**src/rtl/playfield_pkg.sv**
```systemverilog
// Shared playfield geometry, arbiter state encoding and colour indices.
// Pure declarations: no latency, no flow control.
package playfield_pkg;

    localparam int COLS  = 10;
    localparam int ROWS  = 20;
    localparam int CELLS = COLS * ROWS;
    localparam int AW    = 8;
    localparam int DW    = 3;

    typedef enum logic [1:0] {
        IDLE  = 2'd0,
        GL_WR = 2'd1,
        GL_RD = 2'd2,
        CLEAR = 2'd3
    } state_t;

    localparam logic [DW-1:0] COL_EMPTY  = 3'd0;
    localparam logic [DW-1:0] COL_CYAN   = 3'd1;
    localparam logic [DW-1:0] COL_YELLOW = 3'd2;
    localparam logic [DW-1:0] COL_PURPLE = 3'd3;
    localparam logic [DW-1:0] COL_GREEN  = 3'd4;
    localparam logic [DW-1:0] COL_RED    = 3'd5;
    localparam logic [DW-1:0] COL_BLUE   = 3'd6;
    localparam logic [DW-1:0] COL_ORANGE = 3'd7;

    function automatic logic in_range(input logic [AW-1:0] addr);
        return addr < AW'(CELLS);
    endfunction

endpackage

```
**src/rtl/pf_clear_walker.sv**
```systemverilog
// Clear address counter: steps 0..CELLS-1 once per enabled cycle, flags the last cell.
// Zero latency on the flag; advance is gated purely by en_i (renderer stalls it).
module pf_clear_walker
    import playfield_pkg::*;
(
    input  logic          clk,
    input  logic          rst,
    input  logic          start_i,
    input  logic          en_i,
    output logic [AW-1:0] addr_o,
    output logic          last_o
);

    logic [AW-1:0] addr_q, addr_d;

    assign addr_o = addr_q;
    assign last_o = (addr_q == AW'(CELLS - 1));

    always_comb begin
        addr_d = addr_q;
        if (start_i) begin
            addr_d = '0;
        end else if (en_i) begin
            addr_d = last_o ? '0 : addr_q + AW'(1);
        end
    end

    always_ff @(posedge clk) begin
        if (rst) begin
            addr_q <= '0;
        end else begin
            addr_q <= addr_d;
        end
    end

endmodule

```
**src/rtl/playfield_arbiter.sv**
```systemverilog
// Single-port playfield RAM arbiter: renderer > clear walker > game. Renderer data at t+2,
// game write ack at t+1 / read ack at t+2 after grant; game waits while the renderer or a clear owns the port.
module playfield_arbiter
    import playfield_pkg::*;
(
    input  logic          clk,
    input  logic          rst,
    input  logic          vid_req,
    input  logic [AW-1:0] vid_addr,
    output logic [DW-1:0] vid_data,
    output logic          vid_valid,
    input  logic          gl_req,
    input  logic          gl_we,
    input  logic [AW-1:0] gl_addr,
    input  logic [DW-1:0] gl_wdata,
    output logic          gl_ack,
    output logic [DW-1:0] gl_rdata,
    input  logic          clr_start,
    output logic          clr_busy,
    output logic          clr_done,
    output logic          ram_en,
    output logic          ram_we,
    output logic [AW-1:0] ram_addr,
    output logic [DW-1:0] ram_wdata,
    input  logic [DW-1:0] ram_rdata
);

    state_t        state_q, state_d;
    logic          rd_wait_q, rd_wait_d;
    logic [DW-1:0] rdata_q, rdata_d;
    logic          vid_p1_q, vid_ok1_q, vid_valid_q, clr_done_q;
    logic [DW-1:0] vid_data_q;

    logic          vid_in, gl_in;
    logic          walk_start, walk_en, walk_last;
    logic [AW-1:0] walk_addr;

    assign vid_in    = in_range(vid_addr);
    assign gl_in     = in_range(gl_addr);
    assign walk_en   = (state_q == CLEAR) && !vid_req;
    assign clr_busy  = (state_q == CLEAR);
    assign clr_done  = clr_done_q;
    assign vid_valid = vid_valid_q;
    assign vid_data  = vid_data_q;

    pf_clear_walker u_walker (
        .clk     (clk),
        .rst     (rst),
        .start_i (walk_start),
        .en_i    (walk_en),
        .addr_o  (walk_addr),
        .last_o  (walk_last)
    );

    always_comb begin
        state_d    = state_q;
        rd_wait_d  = rd_wait_q;
        rdata_d    = rdata_q;
        walk_start = 1'b0;
        gl_ack     = 1'b0;
        gl_rdata   = '0;
        ram_en     = 1'b0;
        ram_we     = 1'b0;
        ram_addr   = '0;
        ram_wdata  = '0;

        // Port slot: renderer, then clear walker, then a fresh game request.
        if (vid_req) begin
            ram_en   = vid_in;
            ram_addr = vid_addr;
        end else if (state_q == CLEAR) begin
            ram_en    = 1'b1;
            ram_we    = 1'b1;
            ram_addr  = walk_addr;
            ram_wdata = COL_EMPTY;
        end else if (state_q == IDLE && gl_req && !clr_start) begin
            ram_en    = gl_in;
            ram_we    = gl_we && gl_in;
            ram_addr  = gl_addr;
            ram_wdata = gl_wdata;
        end

        case (state_q)
            IDLE: begin
                if (clr_start) begin
                    state_d    = CLEAR;
                    walk_start = 1'b1;
                end else if (gl_req && !vid_req) begin
                    state_d   = gl_we ? GL_WR : GL_RD;
                    rd_wait_d = 1'b0;
                end
            end
            GL_WR: begin
                gl_ack  = 1'b1;
                state_d = IDLE;
            end
            GL_RD: begin
                // First cycle captures the RAM word; the second acks while gl_req is still held.
                if (!rd_wait_q) begin
                    rd_wait_d = 1'b1;
                    rdata_d   = gl_in ? ram_rdata : COL_EMPTY;
                end else begin
                    gl_ack    = 1'b1;
                    gl_rdata  = rdata_q;
                    rd_wait_d = 1'b0;
                    state_d   = IDLE;
                end
            end
            CLEAR: begin
                if (walk_en && walk_last) begin
                    state_d = IDLE;
                end
            end
            default: state_d = IDLE;
        endcase
    end

    always_ff @(posedge clk) begin
        if (rst) begin
            state_q     <= IDLE;
            rd_wait_q   <= 1'b0;
            rdata_q     <= '0;
            vid_p1_q    <= 1'b0;
            vid_ok1_q   <= 1'b0;
            vid_valid_q <= 1'b0;
            vid_data_q  <= '0;
            clr_done_q  <= 1'b0;
        end else begin
            state_q     <= state_d;
            rd_wait_q   <= rd_wait_d;
            rdata_q     <= rdata_d;
            vid_p1_q    <= vid_req;
            vid_ok1_q   <= vid_req && vid_in;
            vid_valid_q <= vid_p1_q;
            vid_data_q  <= vid_ok1_q ? ram_rdata : COL_EMPTY;
            clr_done_q  <= walk_en && walk_last;
        end
    end

endmodule

```
**config.mk**
```make
export PLATFORM = ihp-sg13g2
export DESIGN_NAME = playfield_arbiter
export DESIGN_NICKNAME = d
export VERILOG_FILES = /design/src/rtl/playfield_pkg.sv /design/src/rtl/pf_clear_walker.sv /design/src/rtl/playfield_arbiter.sv
export SDC_FILE = /design/constraint.sdc
export NUM_CORES = 1
export LEC_CHECK = 0
export ABC_AREA = 1
export BUFFER_PORTS_ARGS = -buffer_cell sg13g2_buf_2
export CAP_MARGIN = 20
export CORE_UTILIZATION = 54
export DETAILED_ROUTE_END_ITERATION = 12
export GPL_TIMING_DRIVEN = 0
export PLACE_DENSITY = 0.87
export SYNTH_ARGS = -nofsm -noshare
export SYNTH_HDL_FRONTEND = slang
export SYNTH_SLANG_ARGS = --single-unit
```
**constraint.sdc**
```tcl
create_clock -name clk -period 3.5 [get_ports clk]
set_clock_uncertainty 0.15 [all_clocks]
set_input_delay 0.7 -clock clk [delete_from_list [all_inputs] [get_ports clk]]
set_output_delay 0.7 -clock clk [all_outputs]
set_load 0.01 [all_outputs]
```
# Yosys cells after proc, flatten, opt, wreduce, memory -nomap -nowiden
# Cells that the tools add are included.
# classes
muxes	30
n_lt_le_gt_ge	2
eq_ne	9
bitwise	2
addsub	1
reduce_logical	16
# ops
operator	count
2-to-1 mux 8 bit	4
2-to-1 mux 3 bit	6
< comparator 8 bit, second input constant	2
2-to-1 mux 1 bit	12
2-to-1 mux 2 bit	5
adder 8 x 1 -> 8 bit, second input constant	1
equality test 8 bit, second input constant	1
one-hot mux 2 bit (4 select lines)	1
logical AND 1 bit	7
AND reduction 3 bit	2
equality test 2 bit, second input constant	2
!= test 2 x 1 -> 1 bit, second input constant	2
!= test 2 bit, second input constant	2
one-hot mux 1 bit (2 select lines)	2
OR reduction 2 bit	2
!= test 3 x 2 -> 1 bit, second input constant	1
equality test 2 x 1 -> 1 bit, second input constant	1
zero test 1 bit	2
zero test 2 bit	1
inverter 1 bit	2
AND reduction 2 bit	1
nonzero test 2 bit	1
# totals
elab_cells	69
inputBits	28
regBits	21
out_inout_bits	23

# Logic depth before layout (Yosys ltp)
# Gate-level depths: netlist of the first run.
# logic_depth
word_depth	6
depth_mapped	9
mapped_depth_nobuf	8

# By module
# Synthesis of the first run repeated with hierarchy kept, for this count alone.
# hier_totals
hier_cells	162
area_unflattened_um2	2226.0
# modules_own_cells
module	area_each_um2	n_inst	cells_per_inst	seq_area_each_um2
playfield_arbiter	1462.1	1	107	636.9
pf_clear_walker	763.9	1	55	391.9

# Worst setup path after synthesis of the first run
# No wires, ideal clock.
# synth_timing
path_type	input to output
start	input vid_req
end	output ram_addr[0]
t_arrival_ns	1.319
setup_slack_ns	1.331
t_required_ns	2.650
stages	8
n_path_buf	1
cell_sequence	buf_16 -> inv_8 -> nand3_1 -> inv_4 -> nand2_1 -> inv_1 -> a21oi_1 -> o21ai_1
# synth_via
elab_chain_len	1
# synth_rtl
item	line	source
start, declared	playfield_arbiter.sv:8	input logic vid_req,
2-to-1 mux 8 bit	playfield_arbiter.sv:68	if (vid_req) begin
end, declared	playfield_arbiter.sv:23	output logic [AW-1:0] ram_addr,
# No other way between the ends.

# Final worst setup path of the first run
# Same ends and word-level chain as after synthesis.

==> results.ini, run 1 <==
[outcome]
status = completed

[clock_tree]
root_buffer = buf_2
cts_resized = 0
cts_max_level = 2
cts_tree = built
cts_inserted_buffers = 5
clk_path_buf_depth = 2
clock-sinks = 21
clk_pin_slew_ps = 60
clkLatencyLatePin_ps = 200
cts_hold_buf = 0
cts_setup_buffers = 0

[route]
wirelength_metal2_um = 3120
vias_per_cell = 5.34
drt-pass1-iter-count = 4
wl_um = 5070
vias = 1250
metal4_length_um = 226
wl_metal3_um = 1730
drc_errors = 0
avgRoutedWirePerCell_um = 21.7
antenna_left = 0
top_layer = Metal4
drtIter0Drc = 148

[finish]
drive_gt1_share_pct = 27.4
fillers = 203
antenna_cells = 0
area_growth_pct = 30.2
final_cells = 234
fin_nets = 261

[hold_path]
worstHoldStart = vid_p1_q
worstHoldPathCells = 1
hold_class = reg -> reg
holdPathEnd = vid_valid

[sta]
hold_slack_ps = 118
drv_fanout = 0
rsz0062_at_grt = no
setup_violations = 0
setup_slack_ps = 739
tns_ps = 0
maxSlewHeadroom_pct = 84.1
fmax_ghz = 0.362
finalMaxSlewViolations = 0
finalCriticalPeriod_ps = 2760
tightest_slew_ps = 398
fin_crit_sh_pct = 78.9
hold_viol = 0

[worst_setup_path]
cp.arrival_ps = 1910
slowest_delay_ps = 310
worstSetupPathType = in -> out
slowest_stage = nand3_1
critPathBufInv = 7
cp_common_cell = buf_1
end_kind = primary output
worstPathCellList = buf_16, buf_1, inv_8, nand3_1, inv_4, buf_1, nand2_1, inv_1, a21oi_1, o21ai_1, buf_2
worst-r2r-cell-count = 6
crit_family = buffers and inverters
r2r-start = state_q[1]
cp_max_fo = 8
critPathLaunchType = primary input
required_ps = 2650
r2r_slack_ps = 1990
timing.rr.end = u_walker.addr_o[2]

[synth]
ys_seq_area_share_pct = 46.7
yosysWarnings = 1
avgSynthCellArea_um2 = 14.2
netlist_instances = 155
synthDistinctLibCells = 22
netlist_area_um2 = 2200
synth_seq_cells = 21

[floorplan]
die_width_um = 98.8
die_y_um = 98.8
design.portCount = 51
coreArea_um2 = 3830
start_util_pct = 57.4
dieArea_um2 = 9770
taps = 0
fp-row-count = 16

[grt]
grt_overflow = 0
grt_pass1_wl_um = 8050
track_usage_pct = 7.74
grt_max_degree = 9
grt_pass1_vias = 1216
antenna_found_initial = 0

[placed_design]
gp_congestion = 0.533
dp_hpwl_um = 4290
io_buffers = 48
dp_cells = 226
dp_slack_ps = 731

[power]
pwr_density_cell_nw_per_um2 = 184
ir_worst_vdd_uv = 1970
p_leak_nw = 72.4

[job]
cap_violations = 0

## per-layer routing
| layer | GRT usage [%] | up-vias |
|---|---|---|
| Metal1 | - | 664 |
| Metal4 | 0.308 | 0 |
| Metal3 | 9.20 | 49 |
| Metal2 | 23.4 | 537 |
| Metal5 | 0 | - |
## per-stage QoR
| stage | total power, mW | area [um2] | utilization (%) |
|---|---|---|---|
| 2_1_floorplan | 0.411 | 2350 | - |
| 3_3_place_gp | 0.440 | 2780 | 72.6 |
| 3_5_place_dp | 0.446 | 2800 | 73.2 |
| 4_1_cts | 0.529 | 2860 | 74.8 |
| 5_1_grt | 0.552 | 2860 | 74.8 |
| 6_report | 0.528 | 2860 | 74.8 |
## power breakdown
part           internal (mW)  total (mW)  switching (mW)
clock                 0.0313      0.0879          0.0565
combinational         0.0402      0.0885          0.0483
sequential             0.343       0.352         0.00869
total                  0.414       0.528           0.114
## final cells by class
class	instances	area, um2	share of cell area, %
timing repair buffer	51	457	16.0
buffer	2	52.6	1.84
clock buffer	5	45.4	1.58
tie	21	152	5.32
clock inverter	3	16.3	0.570
inverter	21	134	4.69
multi-input combinational	110	978	34.1
sequential	21	1030	35.9
## synth_stat cells
master,n,share of area [%]
nand2_1,14,4.6
buf_16,1,2.1
a21oi_1,12,4.9
and3_1,4,2.3
a22oi_1,5,2.5
nor2b_2,1,0.58
nor2b_1,12,4.9
inv_8,1,0.82
o21ai_1,17,7.0
nor3_1,6,2.5
nand3_1,12,4.9
tiehi,1,0.33
dfrbpq_1,21,47
inv_4,1,0.49
nand2b_1,1,0.41
buf_1,1,0.33
nor2_2,2,0.99
nor4_1,1,0.49
nor2_1,19,6.3
nand2_2,4,2.0
inv_1,18,4.5
inv_2,1,0.33
## how the worst max path moves through the flow
stage / start / end / cells after the start
2_1_floorplan: vid_req / ram_addr[0] / 8
3_3_place_gp: vid_req / ram_addr[0] / 9
3_5_place_dp: vid_req / ram_addr[0] / 11
4_1_cts: vid_req / ram_addr[0] / 11
5_1_grt: vid_req / ram_addr[0] / 11
6_report: vid_req / ram_addr[0] / 11
## cell families (layout without fill, tap and decap cells)
kind of cell	count (synthesis)	in the layout	share of synthesized area, %
AND/OR/NAND/NOR	76	76	30.0
AO/OA/AOI/OAI	34	34	14.4
buffers and inverters	23	82	8.49
flip-flops	21	21	46.7
other	1	21	0.330
## layout by cell type (no fill, tap or decap), types with 2 or more instances in the layout
cell type	netlist	layout
buf_2	0	53
nor2_2	2	2
a21oi_1	12	12
nor2b_1	12	12
nand2_1	14	14
nor2_1	19	19
buf_1	1	4
inv_1	18	21
tiehi	1	21
o21ai_1	17	17
nor3_1	6	6
nand3_1	12	12
dfrbpq_1	21	21
nand2_2	4	4
a22oi_1	5	5
and3_1	4	4
## worst register-to-register path, stage delays in order (launching register included)
cell      delay, ps
dfrbpq_1        280
nand3_1         360
inv_4            70
buf_1           190
and3_1          170
nor2_1           40
nor3_1          110
## flip-flops by register name, summed over array words and instances, names as in the netlist
| register | cells |
|---|---|
| rd_wait_q | 1 |
| vid_valid | 1 |
| clr_done | 1 |
| rdata_q | 3 |
| vid_data | 3 |
| u_walker.addr_o | 8 |
| state_q | 2 |
| vid_ok1_q | 1 |
| vid_p1_q | 1 |
Note: power is estimated with default switching activity, not from simulation.
==> run 2, diff against run 1 <==
Settings changed: CORE_UTILIZATION 54 to 45, PLACE_DENSITY 0.87 to 0.77.
Clock period 3.5 ns to 2.3 ns, I/O delays scaled along.
==> results.ini, run 2 (synthesized netlist as in run 1, its figures left out) <==
[outcome]
status = completed

[floorplan]
design.portCount = 51  ; unchanged
die_y_um = 105  ; +6.2%
fp-row-count = 18  ; +2
taps = 0  ; unchanged
dieArea_um2 = 11000  ; +13%
start_util_pct = 46.5  ; -11 points
die_width_um = 105  ; +6.2%
coreArea_um2 = 4740  ; +24%

[finish]
drive_gt1_share_pct = 27.7  ; +0.31 points
largest_reg_flops = 8  ; unchanged
fin_nets = 262  ; +0.38%
fillers = 286  ; +41%
mostFrequentLayoutCells = buf_2, inv_1, dfrbpq_1, tiehi, nor2_1
area_growth_pct = 32.1
utilization_pct = 61.4  ; -13 points
antenna_cells = 0  ; unchanged
layout_commonest_cell = buf_2
final_cell_area_um2 = 2910  ; +1.5%

[route]
antenna_left = 0  ; unchanged
drtIter0Drc = 59  ; -60%
drt-pass1-iter-count = 4  ; unchanged
vias = 1185  ; -5.2%
drc_errors = 0  ; unchanged
wirelength_metal2_um = 2810  ; -9.8%
wl_um = 4700  ; -7.2%
avgRoutedWirePerCell_um = 20.0  ; -7.6%
metal4_length_um = 102  ; -55%
vias_per_cell = 5.04  ; -5.6%
wl_metal3_um = 1790  ; +3.5%

[job]
cap_violations = 0  ; unchanged

[sta]
tns_ps = 0  ; unchanged
hold_viol = 0  ; unchanged
fmax_ghz = 0.469
fin_crit_sh_pct = 92.7
tightest_slew_ps = 402  ; +3.42 ps
setup_slack_ps = 168  ; -571 ps
drv_fanout = 0  ; unchanged
finalMaxSlewViolations = 0  ; unchanged
rsz0062_at_grt = no
setup_violations = 0  ; unchanged
maxSlewHeadroom_pct = 84.0  ; -0.14 points
finalCriticalPeriod_ps = 2130

[worst_setup_path]
critPathLaunchType = primary input
slowest_delay_ps = 180  ; -130 ps
crit_family = buffers and inverters
end_kind = primary output
cp_max_fo = 8  ; unchanged
worstPathCellList = buf_16, buf_1, inv_8, nand3_1, buf_4, inv_4, buf_1, nand2_1, inv_1, a21oi_1, o21ai_1, buf_2
worstSetupPathType = in -> out
cp.arrival_ps = 1520  ; -390 ps
critPathBufInv = 8  ; +1
slowest_stage = buf_1
required_ps = 1690  ; -960 ps
cp_common_cell = buf_1

[clock_tree]
cts_resized = 0  ; unchanged
clk_path_buf_depth = 2  ; unchanged
cts_max_level = 2  ; unchanged
root_buffer = buf_4
cts_inserted_buffers = 5  ; unchanged
clock-sinks = 21  ; unchanged
cts_tree = built
clkLatencyLatePin_ps = 200  ; about the same
clk_pin_slew_ps = 40  ; -20 ps

[grt]
grt_pass1_wl_um = 7360  ; -8.6%
grt_pass1_vias = 1195  ; -1.7%
antenna_found_initial = 0  ; unchanged
track_usage_pct = 6.31  ; -1.4 points
grt_max_degree = 9  ; unchanged
grt_overflow = 0  ; unchanged

[power]
pwr_density_cell_nw_per_um2 = 289  ; +57%
p_leak_nw = 125  ; +72%
ir_worst_vdd_uv = 1830  ; -7.0%

[placed_design]
dpl_cell_area_um2 = 2800  ; unchanged
dp_slack_ps = 68.2  ; -663 ps
gp_congestion = 0.509  ; -4.5%
io_buffers = 48  ; unchanged
dp_hpwl_um = 3920  ; -8.7%

[hold_path]
hold_class = reg -> reg

run 2: cell count changes in the layout (fill, tap and decap cells not counted):
cell / change
buf_4: +6
buf_2: -5
run 2: final timing paths:
path,start,to,slack (ps),cells past startpoint
hold / removal,vid_p1_q,vid_valid,110,1
setup / recovery,vid_req,ram_addr[0],170,12
hold reg to reg,vid_p1_q,vid_valid,110,1
setup reg to reg,state_q[1],u_walker.addr_o[7],1010,8
run 2: cell type report:
type                       count  area (um2)  area share, %
timing repair buffer          52         472           16.2
inverter                      21         134           4.62
tie                           21         152           5.24
multi-input combinational    110         978           33.6
buffer                         2        52.6           1.81
clock buffer                   5        72.6           2.50
sequential                    21        1030           35.4
clock inverter                 3        16.3          0.562
run 2: per-stage QoR:
step	hold slack (ps)	power, mW	instances
6_report	114	0.840	235
5_1_grt	128	0.879	235
4_1_cts	115	0.845	234
3_5_place_dp	103	0.676	226
3_3_place_gp	102	0.672	223
2_1_floorplan	96.4	0.625	175
run 2: power by group:
part           switching, mW  internal [mW]
Combinational         0.0722         0.0617
Sequential            0.0119          0.526
Clock                 0.0846         0.0840
Total                  0.169          0.672
run 2: metal layers:
metal / global-route usage, % / part of all wire (%)
Metal2: 17.7 / 60
Metal3: 8.72 / 38
Metal4: 0 / 2.2
Metal5: 0 / 0
run 2: timing repair:
item,CTS,global route
hold buffers,0,0
endpoints found under the setup margin,0,1
setup buffers,0,1
==> run 3, diff against run 2 <==
Settings changed: CTS_CLUSTER_SIZE set to 5, REMOVE_ABC_BUFFERS set to 1.
==> results.ini, run 3 (synthesized netlist as in run 1, its figures left out) <==
[finish]
drive_gt1_share_pct = 27.8  ; +0.12 points
area_growth_pct = 29.8
antenna_cells = 0  ; unchanged
largest_reg_flops = 8  ; unchanged
final_cells = 234  ; -0.43%
layout_commonest_cell = buf_2
mostFrequentLayoutCells = buf_2, inv_1, dfrbpq_1, tiehi, nor2_1
fin_nets = 261  ; -0.38%
utilization_pct = 60.3  ; -1.0 points

[worst_setup_path]
required_ps = 1690  ; about the same
timing.rr.end = clr_done
critical_path_depth = 8  ; -4
cp_max_fo = 8  ; unchanged
cp.arrival_ps = 1540  ; +20 ps
startpoint = vid_req
worst-r2r-cell-count = 5  ; -3
worstSetupPathType = in -> out
end_kind = primary output
crit_family = buffers and inverters
r2r-start = state_q[1]
endpoint = ram_addr[5]
worstPathCellList = buf_2, buf_1, nor2b_1, nor2b_1, inv_2, buf_1, o21ai_1, buf_2
r2r_slack_ps = 880  ; -130 ps
critPathBufInv = 5  ; -3
slowest_delay_ps = 270  ; +90 ps
slowest_stage = nor2b_1
critPathLaunchType = primary input

[power]
switchingPower_mw = 0.167  ; -1.3%
ir_worst_vdd_uv = 1820  ; -0.91%
p_clk_share_pct = 20.0  ; about the same
combPwrFrac_pct = 15.5  ; -0.4 points
swShare_pct = 19.9  ; -0.13 points
p_seq_share_pct = 64.5  ; +0.5 points
pwr_density_cell_nw_per_um2 = 292  ; +1.1%
p_leak_nw = 132  ; +5.8%
p_int_mw = 0.668  ; -0.48%
power_mw = 0.835  ; -0.64%

[floorplan]
coreArea_um2 = 4740  ; unchanged
taps = 0  ; unchanged
design.portCount = 51  ; unchanged
die_width_um = 105  ; unchanged
dieArea_um2 = 11000  ; unchanged
die_y_um = 105  ; unchanged
fp-row-count = 18  ; unchanged
start_util_pct = 46.5  ; unchanged

[clock_tree]
cts_max_level = 2  ; unchanged
root_buffer = buf_4
clock-sinks = 21  ; unchanged
cts_inserted_buffers = 5  ; unchanged
cts_hold_buf = 0  ; unchanged
cts_resized = 0  ; unchanged
clk_pin_slew_ps = 40  ; about the same
clk_path_buf_depth = 2  ; unchanged
clkLatencyLatePin_ps = 190  ; about the same
cts_setup_buffers = 0  ; unchanged
cts_tree = built

[route]
wl_um = 4660  ; -0.85%
vias_per_cell = 5.09  ; +0.94%
drc_errors = 0  ; unchanged
drt-pass1-iter-count = 4  ; unchanged
drtIter0Drc = 95  ; +61%
vias = 1191  ; +0.51%
avgRoutedWirePerCell_um = 19.9  ; -0.43%
antenna_left = 0  ; unchanged

[sta]
fmax_ghz = 0.464  ; -0.97%
maxSlewHeadroom_pct = 82.8  ; -1.2 points
drv_fanout = 0  ; unchanged
fin_crit_sh_pct = 93.6  ; +0.91 points
finalCriticalPeriod_ps = 2150  ; +20.9 ps
finalMaxSlewViolations = 0  ; unchanged
setup_violations = 0  ; unchanged
tightest_slew_ps = 432  ; +30.0 ps
rsz0062_at_grt = no
hold_viol = 0  ; unchanged
tns_ps = 0  ; unchanged

[grt]
grt_pass1_wl_um = 7290  ; -0.98%
grt_overflow = 0  ; unchanged
grt_pass1_vias = 1155  ; -3.3%
antenna_found_initial = 0  ; unchanged
track_usage_pct = 6.16  ; -0.15 points
grt_max_degree = 9  ; unchanged

[outcome]
status = completed

[placed_design]
io_buffers = 50  ; +4.2%
gp_congestion = 0.436  ; -14%
dp_cells = 226  ; unchanged
dp_hpwl_um = 3920  ; +0.11%

[hold_path]
hold_class = reg -> reg

[job]
cap_violations = 0  ; unchanged

run 3: cell count changes in the layout (fill, tap and decap cells not counted):
cell	before	now
buf_4	6	5
buf_16	1	0
buf_2	48	50
buf_1	4	3
run 3: area by class of cell:
class | instances | area [um2]
Fill cell | 259 | 1880
Sequential cell | 21 | 1030
Multi-Input combinational cell | 110 | 978
Timing Repair Buffer | 53 | 475
Tie cell | 21 | 152
Inverter | 21 | 134
Clock buffer | 5 | 72.6
Clock inverter | 3 | 16.3
run 3: how the worst min path moves through the flow:
stage / start / endpoint / slack (ps) / cells past startpoint
after floorplan: vid_p1_q / vid_valid / 90 / 1
after global placement: vid_p1_q / vid_valid / 100 / 1
after detailed placement: vid_p1_q / vid_valid / 110 / 1
after CTS: vid_p1_q / vid_valid / 120 / 1
after global routing: vid_p1_q / vid_valid / 140 / 1
final: vid_p1_q / vid_valid / 120 / 1
run 3: through the flow:
step           setup slack [ps]  hold WS [ps]  instance area (um2)
3_3_place_gp                327          99.6                 2750
5_1_grt                    15.8           138                 2860
4_1_cts                     154           119                 2860
2_1_floorplan               681          93.2                 2290
3_5_place_dp                168           110                 2770
6_report                    147           117                 2860
run 3: power groups by stage:
stage                     sequential [mW]  clock (mW)  combinational, mW
after global routing                0.540       0.192              0.145
after global placement              0.544           0              0.126
after floorplan                     0.541           0             0.0780
final                               0.538       0.167              0.129
after CTS                           0.538       0.176              0.129
after detailed placement            0.545           0              0.129
run 3: per-layer routing:
| metal | up-vias | wire length (um) | share of wire, % | GRT usage, % |
|---|---|---|---|---|
| Metal1 | 668 | - | - | - |
| Metal2 | 497 | 2720 | 58 | 16.9 |
| Metal3 | 26 | 1780 | 38 | 8.68 |
| Metal4 | 0 | 168 | 3.6 | 0.134 |
| Metal5 | - | 0 | 0 | 0 |
